===== config.mk =====
export PLATFORM = ihp-sg13g2
export DESIGN_NAME = alu_serial_seq
export DESIGN_NICKNAME = d
export VERILOG_FILES = /design/src/rtl/alu_serial_seq.sv
export SDC_FILE = /design/constraint.sdc
export NUM_CORES = 1
export LEC_CHECK = 0
export ABC_AREA = 1
export BUFFER_PORTS_ARGS = -buffer_cell sg13g2_buf_2
export CAP_MARGIN = 20
export CORE_MARGIN = 17
export CORE_UTILIZATION = 50
export CTS_CLUSTER_DIAMETER = 200
export CTS_CLUSTER_SIZE = 4
export DETAILED_ROUTE_END_ITERATION = 8
export PLACE_DENSITY = 0.86
export RECOVER_POWER = 50
export SLEW_MARGIN = 20
export SYNTH_ARGS = -nofsm -noshare
export SYNTH_HDL_FRONTEND = slang
export SYNTH_SLANG_ARGS = --single-unit

===== constraint.sdc =====
create_clock -name clk -period 1.2 [get_ports clk]
set_clock_uncertainty 0.1 [all_clocks]
set_input_delay 0.06 -clock clk [delete_from_list [all_inputs] [get_ports clk]]
set_output_delay 0.06 -clock clk [all_outputs]
set_load 0.02 [all_outputs]

===== src/rtl/alu_serial_seq.sv =====
// Bit-serial ALU: one result bit per clock, LSB first, valid/ready on both sides.
// Define ALU_SERIAL_FLAGS_EN to build the carry/overflow/zero flag logic; otherwise the flags are tied to 0.
module alu_serial_seq #(
   parameter int unsigned WIDTH = 8
) (
   input  logic             clk,
   input  logic             rst,
   input  logic             in_valid,
   output logic             in_ready,
   input  logic [2:0]       op,
   input  logic [WIDTH-1:0] a,
   input  logic [WIDTH-1:0] b,
   output logic             out_valid,
   input  logic             out_ready,
   output logic [WIDTH-1:0] result,
   output logic             flag_c,
   output logic             flag_v,
   output logic             flag_z
);

   localparam int unsigned   IW   = (WIDTH > 2) ? $clog2(WIDTH) : 1;
   localparam logic [IW-1:0] LAST = IW'(WIDTH - 1);

   typedef enum logic [1:0] {
      IDLE,
      RUN,
      DONE
   } state_t;

   state_t           state_q, state_d;
   logic [2:0]       op_q, op_d;
   logic [WIDTH-1:0] a_q, a_d;
   logic [WIDTH-1:0] b_q, b_d;
   logic [IW-1:0]    idx_q, idx_d;
   logic             carry_q, carry_d;
   logic [WIDTH-1:0] result_q, result_d;

   logic a_bit, b_bit, bb_bit, res_bit, cout;

   // Single bit slice driven by the captured operands at the current index.
   always_comb begin
      a_bit  = a_q[idx_q];
      b_bit  = b_q[idx_q];
      bb_bit = b_bit ^ op_q[0];
      cout   = (a_bit & bb_bit) | (carry_q & (a_bit ^ bb_bit));
      unique case (op_q[2:1])
         2'b00:   res_bit = a_bit ^ bb_bit ^ carry_q;
         2'b01:   res_bit = a_bit | bb_bit;
         2'b10:   res_bit = a_bit & bb_bit;
         default: res_bit = op_q[0] ? ~b_bit : ~a_bit;
      endcase
   end

   always_comb begin
      state_d  = state_q;
      op_d     = op_q;
      a_d      = a_q;
      b_d      = b_q;
      idx_d    = idx_q;
      carry_d  = carry_q;
      result_d = result_q;
      unique case (state_q)
         IDLE: begin
            if (in_valid) begin
               op_d    = op;
               a_d     = a;
               b_d     = b;
               idx_d   = '0;
               carry_d = op[0];
               state_d = RUN;
            end
         end
         RUN: begin
            result_d[idx_q] = res_bit;
            carry_d         = cout;
            idx_d           = idx_q + 1'b1;
            if (idx_q == LAST) begin
               state_d = DONE;
            end
         end
         DONE: begin
            if (out_ready) begin
               state_d = IDLE;
            end
         end
         default: state_d = IDLE;
      endcase
   end

   always_ff @(posedge clk or posedge rst) begin
      if (rst) begin
         state_q  <= IDLE;
         op_q     <= '0;
         a_q      <= '0;
         b_q      <= '0;
         idx_q    <= '0;
         carry_q  <= 1'b0;
         result_q <= '0;
      end else begin
         state_q  <= state_d;
         op_q     <= op_d;
         a_q      <= a_d;
         b_q      <= b_d;
         idx_q    <= idx_d;
         carry_q  <= carry_d;
         result_q <= result_d;
      end
   end

   assign in_ready  = (state_q == IDLE);
   assign out_valid = (state_q == DONE);
   assign result    = result_q;

`ifdef ALU_SERIAL_FLAGS_EN
   logic flag_c_q, flag_c_d;
   logic flag_v_q, flag_v_d;
   logic flag_z_q, flag_z_d;

   // Flags are latched on the edge that writes the MSB; carry_q then holds the carry into bit WIDTH-1.
   always_comb begin
      flag_c_d = flag_c_q;
      flag_v_d = flag_v_q;
      flag_z_d = flag_z_q;
      if ((state_q == RUN) && (idx_q == LAST)) begin
         if (op_q[2:1] == 2'b00) begin
            flag_c_d = cout;
            flag_v_d = carry_q ^ cout;
         end else begin
            flag_c_d = 1'b0;
            flag_v_d = 1'b0;
         end
         flag_z_d = (result_d == '0);
      end
   end

   always_ff @(posedge clk or posedge rst) begin
      if (rst) begin
         flag_c_q <= 1'b0;
         flag_v_q <= 1'b0;
         flag_z_q <= 1'b0;
      end else begin
         flag_c_q <= flag_c_d;
         flag_v_q <= flag_v_d;
         flag_z_q <= flag_z_d;
      end
   end

   assign flag_c = flag_c_q;
   assign flag_v = flag_v_q;
   assign flag_z = flag_z_q;
`else
   assign flag_c = 1'b0;
   assign flag_v = 1'b0;
   assign flag_z = 1'b0;
`endif

endmodule


* Word level (Yosys, flattened, before mapping)
Index checks and enable logic that the tools add are counted.
Cells by class: add/subtract/negate cells 1, order comparisons 2, eq/ne operators 8, mux-type cells 17, bitwise operators 9, reductions and logical operators 7
Operator list (number):
- 8-bit bitwise mux | 1
- 1-bit binary-select mux with 3-bit select | 2
- 2-bit 2-to-1 mux | 3
- 2-bit one-hot mux with 3 select lines | 1
- 3-bit one-hot mux with 2 select lines | 1
- 1-bit 2-to-1 mux | 5
- 2-bit by 1-bit == test with 1-bit output, second input constant | 2
- 2-bit == test, second input constant | 2
- 2-bit zero test | 2
- 3-bit by 4-bit less-than comparator with 1-bit output, second input constant | 1
- 2-bit != test, second input constant | 2
- 2-bit AND reduction | 2
- 3-bit by 1-bit adder with 3-bit output, second input constant | 1
- 1-bit demux with 3-bit select | 1
- 3-bit == test, second input constant | 1
- 3-bit by 1-bit >= comparator with 1-bit output, second input constant | 1
- 3-bit 2-to-1 mux | 1
- 1-bit one-hot mux with 3 select lines | 1
- 3-bit AND reduction | 1
- 1-bit bitwise XOR | 3
- 1-bit bitwise AND | 2
- 2-bit by 1-bit != test with 1-bit output, second input constant | 1
- 1-bit NOT | 2
- 1-bit bitwise OR | 2
- other kinds (3) | 3
Word-level totals: flip-flop bits (word level) 33, input bits 23, output and inout bits 13, logic and storage cells 51

* Logic depth before layout (Yosys ltp)
Gate-level depths: netlist (run 1).
word-level depth 7, depth in mapped cells 15, depth with buffers taken out 15

* Least setup slack after synthesis (run 1)
No wires, ideal clock.
kind register to register, start register idx_q[0], end register result_q[0], in the netlist result[0], setup time 121 ps, arrival 1072 ps, data required time 979 ps, slack -93 ps, stages on the path, launching flop included 12, buffers on the path 1, period minus slack after synthesis 1293 ps, cell sequence dfrbpq_1 > buf_16 > nand2_2 > a21oi_2 > nor2_2 > nand3_1 > nand3_1 > nand3_1 > nand3_1 > nand2_2 > nand2_1 > nand2_1
On the way: word-level cells in the longest chain between the ends 7
RTL lines:
- start, declared | RTL line 34 | logic [IW-1:0] idx_q, idx_d;
- start signal, assigned | RTL line 104 | idx_q <= idx_d;
- 1-bit binary-select mux with 3-bit select | RTL line 43 | b_bit = b_q[idx_q];
- 1-bit 2-to-1 mux (not written as such) | RTL line 43
- 1-bit bitwise XOR | RTL line 44 | bb_bit = b_bit ^ op_q[0];
- 1-bit bitwise XOR (2 in a row) | RTL line 47 | 2'b00: res_bit = a_bit ^ bb_bit ^ carry_q;
- 1-bit one-hot mux with 3 select lines | RTL line 46 | unique case (op_q[2:1])
- 8-bit bitwise mux * | RTL line 74 | result_d[idx_q] = res_bit;
- end signal, assigned | RTL line 106 | result_q <= result_d;
- end, declared | RTL line 36 | logic [WIDTH-1:0] result_q, result_d;
Mark *: on every way between the ends. The rest lies on a longest branch, timed or not. The select of a mux whose other input is x is not followed. A chain may end at the register's enable or synchronous reset.

* Worst setup path after layout (run 1)
Ends and elaborated chain as after synthesis.

==> flow_summary.yaml, run 1 <==
job:
  drv_cap: 0
place:
  placement.setup.worst_slack_ns: -0.2229
  gp_congestion: 0.4770
  place_area_um2: 3553
  dpl.hpwl_um: 4231
  port-buffer-count: 32
clock_network:
  cts.root.buffer_cell: "buf_4"
  htree_levels: 3
  cts_buffers: 9
  clk_path_buf_depth: 2
  clk_pin_slew_worst_paths_ns: 0.04
  cts_tree: "done"
  clock_sinks: 33
  clk_latency_ns: 0.22
timing:
  worst_slack_ns: -0.2581
  setup_viol: 9
  worstMarginPinSlew_ns: 0.2232
  holdWs_ns: 0.02749
  relSlewSlack_pct: 91.10
  rsz0062_at_grt: "true"
  fanout_violations: 0
  layout_min_cycle_time_ns: 1.458
  slew_viol_final: 0
  finalCritPeriodShare_pct: 121.5
  max_freq_ghz: 0.6858
  hold_violations: 0
drt:
  viasPerCell: 5.199
  vias: 1518
  remaining_drc_errors: 0
  drt_iter0_drc: 109
  dr.pass1.iters: 4
  wl_metal4_um: 252
  wl_metal3_um: 2270
  ant_nets: 0
  routed_wl_um: 5883
  routedWlPerCell_um: 20.15
  wl_metal2_um: 3361
critical_path:
  worstPathArrival_ns: 1.46
  worst-path-max-fanout: 8
  cp-end-kind: "register"
  worstSetupPathType: "reg2reg"
  required_ns: 1.20
  setup.worst_path.start_class: "register"
status:
  violations: "negative setup slack"
  status: "complete, but fails checks"
finish:
  final_nets: 310
  final_core_util_pct: 69.38
  fin_area_um2: 4079
  diodes: 0
  area_growth_pct: 33.02
  drive_gt1_share_pct: 21.92
pwr:
  leakage_nw: 141.9
  powerDensity_nw_per_um2: 1192
  ir_drop_v: 0.01405
synth:
  ys_types: 19
  synth.avg_cell_area_um2: 15.97
  synth.cell_area_um2: 3066
  synth_top_cell_by_area: "dfrbpq_1"
  netlist.area_leader.share_pct: 52.72
  synthTopCellsByArea: "dfrbpq_1 53%, nand2_1 10%, mux2_1 7.7%"
  netlist_instances: 192
  seq_area_frac_synth_pct: 52.72
  synth_warnings: 1
  ys_seq_elements: 33
grt:
  grt_pass1_vias: 1592
  grtUsagemetal4_pct: 0
  antenna_found_initial: 0
  grt_usage_pct: 7.090
  use_metal3_pct: 10.08
  grt_overflow: 0
  grt_pass1_wl_um: 9590
  metal2_usage_pct: 19.47
  grt_busiest_layer: "Metal2"
  grt_max_degree: 9
die:
  start_util_pct: 52.16
  die_x_um: 112.3
  boundaryPins: 36
  core_area_um2: 5879
  rows: 20
  die-area_um2: 12610
  die_y_um: 112.3
  taps: 0
min_path:
  hold_class: "in2reg"
power by group:
part           total [mW]  switching [mW]  internal [mW]
Sequential           2.43           0.230           2.20
Clock               0.556           0.264          0.292
Combinational        1.87            1.03          0.841
Total                4.86            1.52           3.34
layer usage:
metal / vias up / share of wire [%]
Metal2: 641 / 57
Metal1: 830 / -
Metal3: 47 / 39
Metal4: 0 / 4.3
Metal5: - / 0
what timing repair did:
action                                  in CTS  in global routing
setup buffers                                2                  1
hold buffers                                20                  0
gates resized for setup                      3                  0
hold endpoints to repair                    20                  0
endpoints found under the setup margin       9                  9
pin swaps                                    3                  2
placed cells by master (no fill, tap or decap):
cell type / netlist / layout
nand2_1: 43 / 41
buf_2: 0 / 35
buf_1: 6 / 33
dfrbpq_1: 33 / 31
inv_1: 19 / 26
nor2_1: 20 / 20
dlygate4sd3_1: 0 / 20
o21ai_1: 16 / 16
mux2_1: 13 / 13
a21oi_1: 10 / 10
nand2_2: 8 / 10
buf_4: 0 / 9
nand3_1: 7 / 7
nand2b_1: 5 / 5
nor2_2: 3 / 3
tielo: 1 / 3
a21oi_2: 2 / 2
nand4_1: 2 / 2
dfrbpq_2: 0 / 2
inv_8: 1 / 1
nand2b_2: 1 / 1
nor2b_1: 1 / 1
buf_8: 0 / 1
synth_stat cells:
library cell  instances
a21oi_1              10
a21oi_2               2
buf_1                 6
buf_16                1
dfrbpq_1             33
inv_1                19
inv_8                 1
mux2_1               13
nand2_1              43
nand2_2               8
nand2b_1              5
nand2b_2              1
nand3_1               7
nand4_1               2
nor2_1               20
nor2_2                3
nor2b_1               1
o21ai_1              16
tielo                 1
area by class of cell:
| class | count | area (µm²) |
|---|---|---|
| Multi-Input combinational cell | 131 | 1239 |
| Clock inverter | 7 | 38.10 |
| Inverter | 20 | 121.6 |
| Sequential cell | 33 | 1620 |
| Clock buffer | 9 | 130.6 |
| Fill cell | 286 | 1800 |
| Timing Repair Buffer | 89 | 907.2 |
| Tie cell | 3 | 21.77 |
flip-flops by register name, summed over array words and instances, names as in the netlist:
name and count:
carry_q 1, result 8, idx_q 3, state_q 2
b_q 8, op_q 3, a_q 8
metrics by stage:
stage | total power, mW | std cells | TNS [ns]
after global placement | 4.122 | 253 | -1.157
after detailed placement | 4.205 | 253 | -1.800
after CTS | 4.839 | 291 | -1.622
final | 4.860 | 292 | -2.067
after floorplan | 3.620 | 194 | -0.1980
after global routing | 5.197 | 292 | -3.456
logic make-up after synthesis:
group,after synthesis,synth area share [%]
AOI/OAI and AO/OA,28,8.639
buffers and inverters,27,6.864
DFF,33,52.72
muxes,13,7.692
other,1,0.2367
and+or+nand+nor,90,23.85
final timing paths:
| path | start | endpoint | slack (ns) | cells past startpoint |
|---|---|---|---|---|
| max | idx_q[0]$_DFFE_PP0P_ | result[0]$_DFFE_PP0P_ | -0.26 | 14 |
| min | in_valid | idx_q[2]$_DFFE_PP0P_ | 0.03 | 4 |
| max reg2reg | idx_q[0]$_DFFE_PP0P_ | result[0]$_DFFE_PP0P_ | -0.26 | 14 |
| min reg2reg | result[7]$_DFFE_PP0P_ | result[7]$_DFFE_PP0P_ | 0.20 | 2 |
| max in group asynchronous | rst | b_q[7]$_DFFE_PP0P_ | 0.63 | 3 |
| min in group asynchronous | rst | idx_q[1]$_DFFE_PP0P_ | 0.08 | 2 |
worst max-delay path, cell delays in order, from the launching register on:
cell	delay, ns
dfrbpq_2	0.26
buf_2	0.11
nand2_2	0.05
o21ai_1	0.05
nand2b_1	0.08
nand2b_1	0.06
nor2_2	0.06
buf_1	0.07
buf_1	0.06
nand2_1	0.03
nand4_1	0.08
nand2_1	0.07
nand2_2	0.12
nand2_1	0.06
nand2_1	0.05
Note: power is estimated with default switching activity, not from simulation.
==> inputs of run 2 (changes only) <==
CORE_UTILIZATION = 51   (was 50)
CTS_BUF_LIST = sg13g2_buf_4   (was unset)
PLACE_DENSITY = 0.87   (was 0.86)
==> flow_summary.yaml, run 2 (synthesized netlist as in run 1, its figures left out) <==
die:
  start_util_pct: 52.81
  die_y_um: 111.5
  die_x_um: 111.5
  die-area_um2: 12440
  taps: 0
  rows: 20
  core_area_um2: 5806
  boundaryPins: 36
critical_path:
  cp_top_family: "simple AND/OR/NAND/NOR gates"
  worstPathArrival_ns: 1.44
  cp_common_cell: "nand2_2"
  cp_slowest_cell: "dfrbpq_2"
  cp-end-kind: "register"
  worstSetupPathType: "reg2reg"
  required_ns: 1.20
  worst-path-max-fanout: 8
  path_cells: "buf_8 -> nand2_2 -> a21oi_2 -> nor2_2 -> nand3_1 -> nand2_2 -> nand2_2 -> nand3_1 -> nand3_1 -> nand2_2 -> buf_8 -> nand2_2 -> nand2_2"
  crit_buf_inv: 2
  max_stage_delay_ns: 0.24
  setup.worst_path.start_class: "register"
place:
  gp_congestion: 0.4932
  dpl.hpwl_um: 4104
  port-buffer-count: 32
  place_area_um2: 3529
  placement.setup.worst_slack_ns: -0.1866
pwr:
  p_int_mw: 3.415
  leakage_nw: 137.0
  power_mw: 5.028
  ir_drop_v: 0.009066
  switching_power_mw: 1.613
  sw_frac_of_total_pct: 32.08
  powerDensity_nw_per_um2: 1220
  power.share.sequential_pct: 48.3
  combPwrFrac_pct: 40.6
  clockPowerShare_pct: 11.1
grt:
  grt_pass1_vias: 1448
  grt_max_degree: 9
  antenna_found_initial: 0
  grt_usage_pct: 6.727
  grt_pass1_wl_um: 8884
  grt_overflow: 0
timing:
  rsz0062_at_grt: "true"
  finalCritPeriodShare_pct: 119.5
  relSlewSlack_pct: 90.80
  worst_slack_ns: -0.2341
  fanout_violations: 0
  slew_viol_final: 0
  holdWs_ns: 0.04138
  layout_min_cycle_time_ns: 1.434
  setup_viol: 9
  max_freq_ghz: 0.6973
  worstMarginPinSlew_ns: 0.2306
  hold_violations: 0
finish:
  diodes: 0
  layout_common_cells: "32 x buf_2, 31 x dfrbpq_1, 31 x buf_1, 26 x nand2_1"
  seq_area_um2: 1620
  multiInputGateArea_um2: 1299
  final.fill_count: 267
  final_common_cell: "buf_2"
  drive_gt1_share_pct: 27.43
  fin_area_um2: 4122
  area_growth_pct: 34.44
  final_nets: 306
drt:
  drt_iter0_drc: 123
  remaining_drc_errors: 0
  vias: 1496
  routedWlPerCell_um: 20.09
  routed_wl_um: 5786
  ant_nets: 0
  viasPerCell: 5.194
  dr.pass1.iters: 4
clock_network:
  clock_sinks: 33
  cts_buffers: 9
  clk_pin_slew_worst_paths_ns: 0.04
  clk_latency_ns: 0.22
  cts.root.buffer_cell: "buf_4"
  htree_levels: 3
  clk_path_buf_depth: 2
  cts_tree: "done"
min_path:
  hold_class: "in2reg"
status:
  status: "complete, but fails checks"
  violations: "negative setup slack"
job:
  drv_cap: 0
-- run 2: changes by cell type in the layout (fill, tap and decap cells not counted), moves of 2 or more --
cell | before | now
buf_2 | 35 | 32
buf_1 | 33 | 31
nand2_2 | 10 | 25
nand2_1 | 41 | 26
-- run 2: tightest hold or removal path, stage by stage --
cell     delay [ns]
buf_2          0.06
nand2_1        0.10
nand2_1        0.09
-- run 2: through the flow --
stage,std cells,utilization (%),setup TNS (ns)
6_report,288,71.00,-1.925
5_1_grt,288,71.00,-2.863
4_1_cts,287,69.91,-1.475
3_5_place_dp,247,60.78,-1.490
3_3_place_gp,247,60.78,-1.092
2_1_floorplan,194,-,-0.1980
-- run 2: path summary, 6_finish.rpt --
path	start	end	slack, ns	cells after the start
max in group asynchronous	rst	carry_q$_DFFE_PP0P_	0.41	4
worst min register to register	result[7]$_DFFE_PP0P_	result[7]$_DFFE_PP0P_	0.20	2
min in group asynchronous	rst	a_q[2]$_DFFE_PP0P_	0.06	2
worst max register to register	idx_q[0]$_DFFE_PP0P_	result[2]$_DFFE_PP0P_	-0.23	13
worst max-delay path	idx_q[0]$_DFFE_PP0P_	result[2]$_DFFE_PP0P_	-0.23	13
worst min-delay path	in_valid	state_q[0]$_DFFE_PP0P_	0.04	3
-- run 2: timing repair --
item                                    in CTS  in global routing
setup buffers                                4                  1
endpoints found under the setup margin       9                  9
hold buffers                                20                  0
endpoints found under the hold margin       20                  0
gates resized for setup                      1                 18
pin swaps                                    1                  3
-- run 2: layout make-up --
cell class | instances | share of cell area [%]
inverters | 20 | 2.993
flip-flops and latches | 33 | 39.30
clock buffers | 9 | 3.169
multi-input cells | 131 | 31.51
repair buffers | 85 | 21.57
tie cells | 3 | 0.5282
clock inverters | 7 | 0.9243
-- run 2: power groups by stage --
stage	combinational, mW	sequential, mW	clock [mW]
floorplan	1.17	2.45	0
global placement	1.64	2.43	0
detailed placement	1.70	2.44	0
CTS	1.79	2.43	0.573
global route	2.24	2.47	0.631
finish	2.04	2.43	0.557
-- run 2: layer usage --
layer	global-route usage [%]	wire length (µm)
Metal3	9.496	2204
Metal2	18.59	3317
Metal4	0	240
Metal5	0	24
==> inputs of run 3 (changes only) <==
--- a/config.mk
+++ b/config.mk
@@ -11,3 +11,3 @@
 export CORE_MARGIN = 17
-export CORE_UTILIZATION = 51
+export CORE_UTILIZATION = 61
 export CTS_BUF_LIST = sg13g2_buf_4
@@ -16,3 +16,3 @@
 export DETAILED_ROUTE_END_ITERATION = 8
-export PLACE_DENSITY = 0.87
+export PLACE_DENSITY = 0.95
 export RECOVER_POWER = 50
==> constraint.sdc (replaced) <==
create_clock -name clk -period 1.7 [get_ports clk]
set_clock_uncertainty 0.1 [all_clocks]
set_input_delay 0.085 -clock clk [delete_from_list [all_inputs] [get_ports clk]]
set_output_delay 0.085 -clock clk [all_outputs]
set_load 0.1 [all_outputs]
==> flow_summary.yaml, run 3 (synthesized netlist as in run 1, its figures left out) <==
status:
  status: "completed"
drt:
  remaining_drc_errors: 0
  dr.pass1.iters: 4
  vias: 1447
  routedWlPerCell_um: 21.23
  ant_nets: 0
  viasPerCell: 5.419
  drt_iter0_drc: 123
  routed_wl_um: 5669
clock_network:
  cts_buffers: 9
  postCtsSetupBuffers: 0
  clk_pin_slew_worst_paths_ns: 0.04
  cts_tree: "done"
  clock_sinks: 33
  clk_path_buf_depth: 2
  clk_latency_ns: 0.22
  cts.root.buffer_cell: "buf_4"
  htree_levels: 3
timing:
  setup_viol: 0
  finalCritPeriodShare_pct: 89.91
  fanout_violations: 0
  slew_viol_final: 0
  relSlewSlack_pct: 83.02
  worstMarginPinSlew_ns: 0.4258
  max_freq_ghz: 0.6542
  setup_tns_ns: 0
  rsz0062_at_grt: "false"
  hold_violations: 0
  layout_min_cycle_time_ns: 1.528
finish:
  drive_gt1_share_pct: 19.85
  fin_area_um2: 3861
  final_nets: 285
  diodes: 0
  area_growth_pct: 25.92
  final_common_cell: "nand2_1"
  final.fill_count: 179
  seq_area_um2: 1617
  stdcell_count: 267
  multiInputGateArea_um2: 1236
  layout_common_cells: "43 x nand2_1, 33 x dfrbpq_1, 28 x buf_2, 26 x inv_1, 20 x dlygate4sd3_1"
critical_path:
  max_stage_delay_ns: 0.32
  worstSetupPathType: "reg2reg"
  cp_slowest_cell: "dfrbpq_1"
  crit_buf_inv: 2
  worst-path-max-fanout: 8
  cp-end-kind: "register"
  path_cells: "buf_2 -> nand2_1 -> a21oi_1 -> nand2b_1 -> nor2_2 -> inv_1 -> nand2_2 -> nand2_1 -> nand2_1 -> nand3_1 -> nand2_2 -> nand2_1 -> nand2_1"
  setup.worst_path.start_class: "register"
  cp_top_family: "simple AND/OR/NAND/NOR gates"
  worstPathArrival_ns: 1.54
  required_ns: 1.71
  cp_common_cell: "nand2_1"
place:
  dpl.cell_count: 231
  dpl.hpwl_um: 4020
  gp_congestion: 0.4735
  place_area_um2: 3373
  port-buffer-count: 32
grt:
  grt_pass1_wl_um: 9316
  grt_overflow: 0
  grt_usage_pct: 7.997
  grt_max_degree: 9
  antenna_found_initial: 0
  grt_pass1_vias: 1475
min_path:
  hold_class: "in2reg"
die:
  die-area_um2: 11000
  taps: 0
  core_area_um2: 4801
  die_x_um: 104.9
  die_y_um: 104.9
  rows: 18
  start_util_pct: 63.87
  boundaryPins: 36
pwr:
  leakage_nw: 91.18
  power_mw: 3.516
  powerDensity_nw_per_um2: 910.6
  ir_drop_v: 0.009551
job:
  drv_cap: 0
run 3: power breakdown:
part	internal, mW	switching [mW]
Sequential	1.55	0.171
Combinational	0.468	0.936
Clock	0.206	0.184
run 3: final timing paths:
path	slack (ns)	cells past startpoint	from	to
worst max register to register	0.17	13	idx_q[0]$_DFFE_PP0P_	result[1]$_DFFE_PP0P_
worst min-delay path	0.05	4	in_valid	idx_q[2]$_DFFE_PP0P_
worst min register to register	0.20	2	result[7]$_DFFE_PP0P_	result[7]$_DFFE_PP0P_
worst max-delay path	0.17	13	idx_q[0]$_DFFE_PP0P_	result[1]$_DFFE_PP0P_
max in group asynchronous	1.10	3	rst	op_q[1]$_DFFE_PP0P_
min in group asynchronous	0.10	2	rst	a_q[2]$_DFFE_PP0P_
run 3: worst min-delay path, stage by stage:
cell	delay (ns)
buf_2	0.06
o21ai_1	0.09
nand2_1	0.06
o21ai_1	0.04
run 3: routing by layer:
metal   vias up  GRT usage (%)  wire length, µm
Metal1      782              -                -
Metal2      629          22.08             3286
Metal3       36          11.29             2200
Metal4        0              0              181
Metal5        -              0                0
run 3: timing repair:
item | CTS | global route
hold buffers | 20 | 0
endpoints found under the setup margin | 0 | 8
gates resized for setup | 0 | 1
endpoints found under the hold margin | 20 | 0
run 3: layout make-up:
cell class                      instances  share of cell area, %
Timing Repair Buffer                   64                  18.05
Clock inverter                          7                 0.9868
Sequential cell                        33                  41.87
Clock buffer                            9                  3.383
Multi-Input combinational cell        131                  32.00
Tie cell                                3                 0.5639
Inverter                               20                  3.149
run 3: per-stage QoR:
stage / hold slack (ns) / setup WS (ns) / utilization, %
CTS: 0.03874 / 0.1364 / 80.57
floorplan: 0.09914 / 0.3242 / -
detailed placement: 0.1633 / 0.1404 / 70.26
global route: 0.05054 / 0.02609 / 80.42
finish: 0.04523 / 0.1715 / 80.42
global placement: 0.1607 / 0.2407 / 70.26
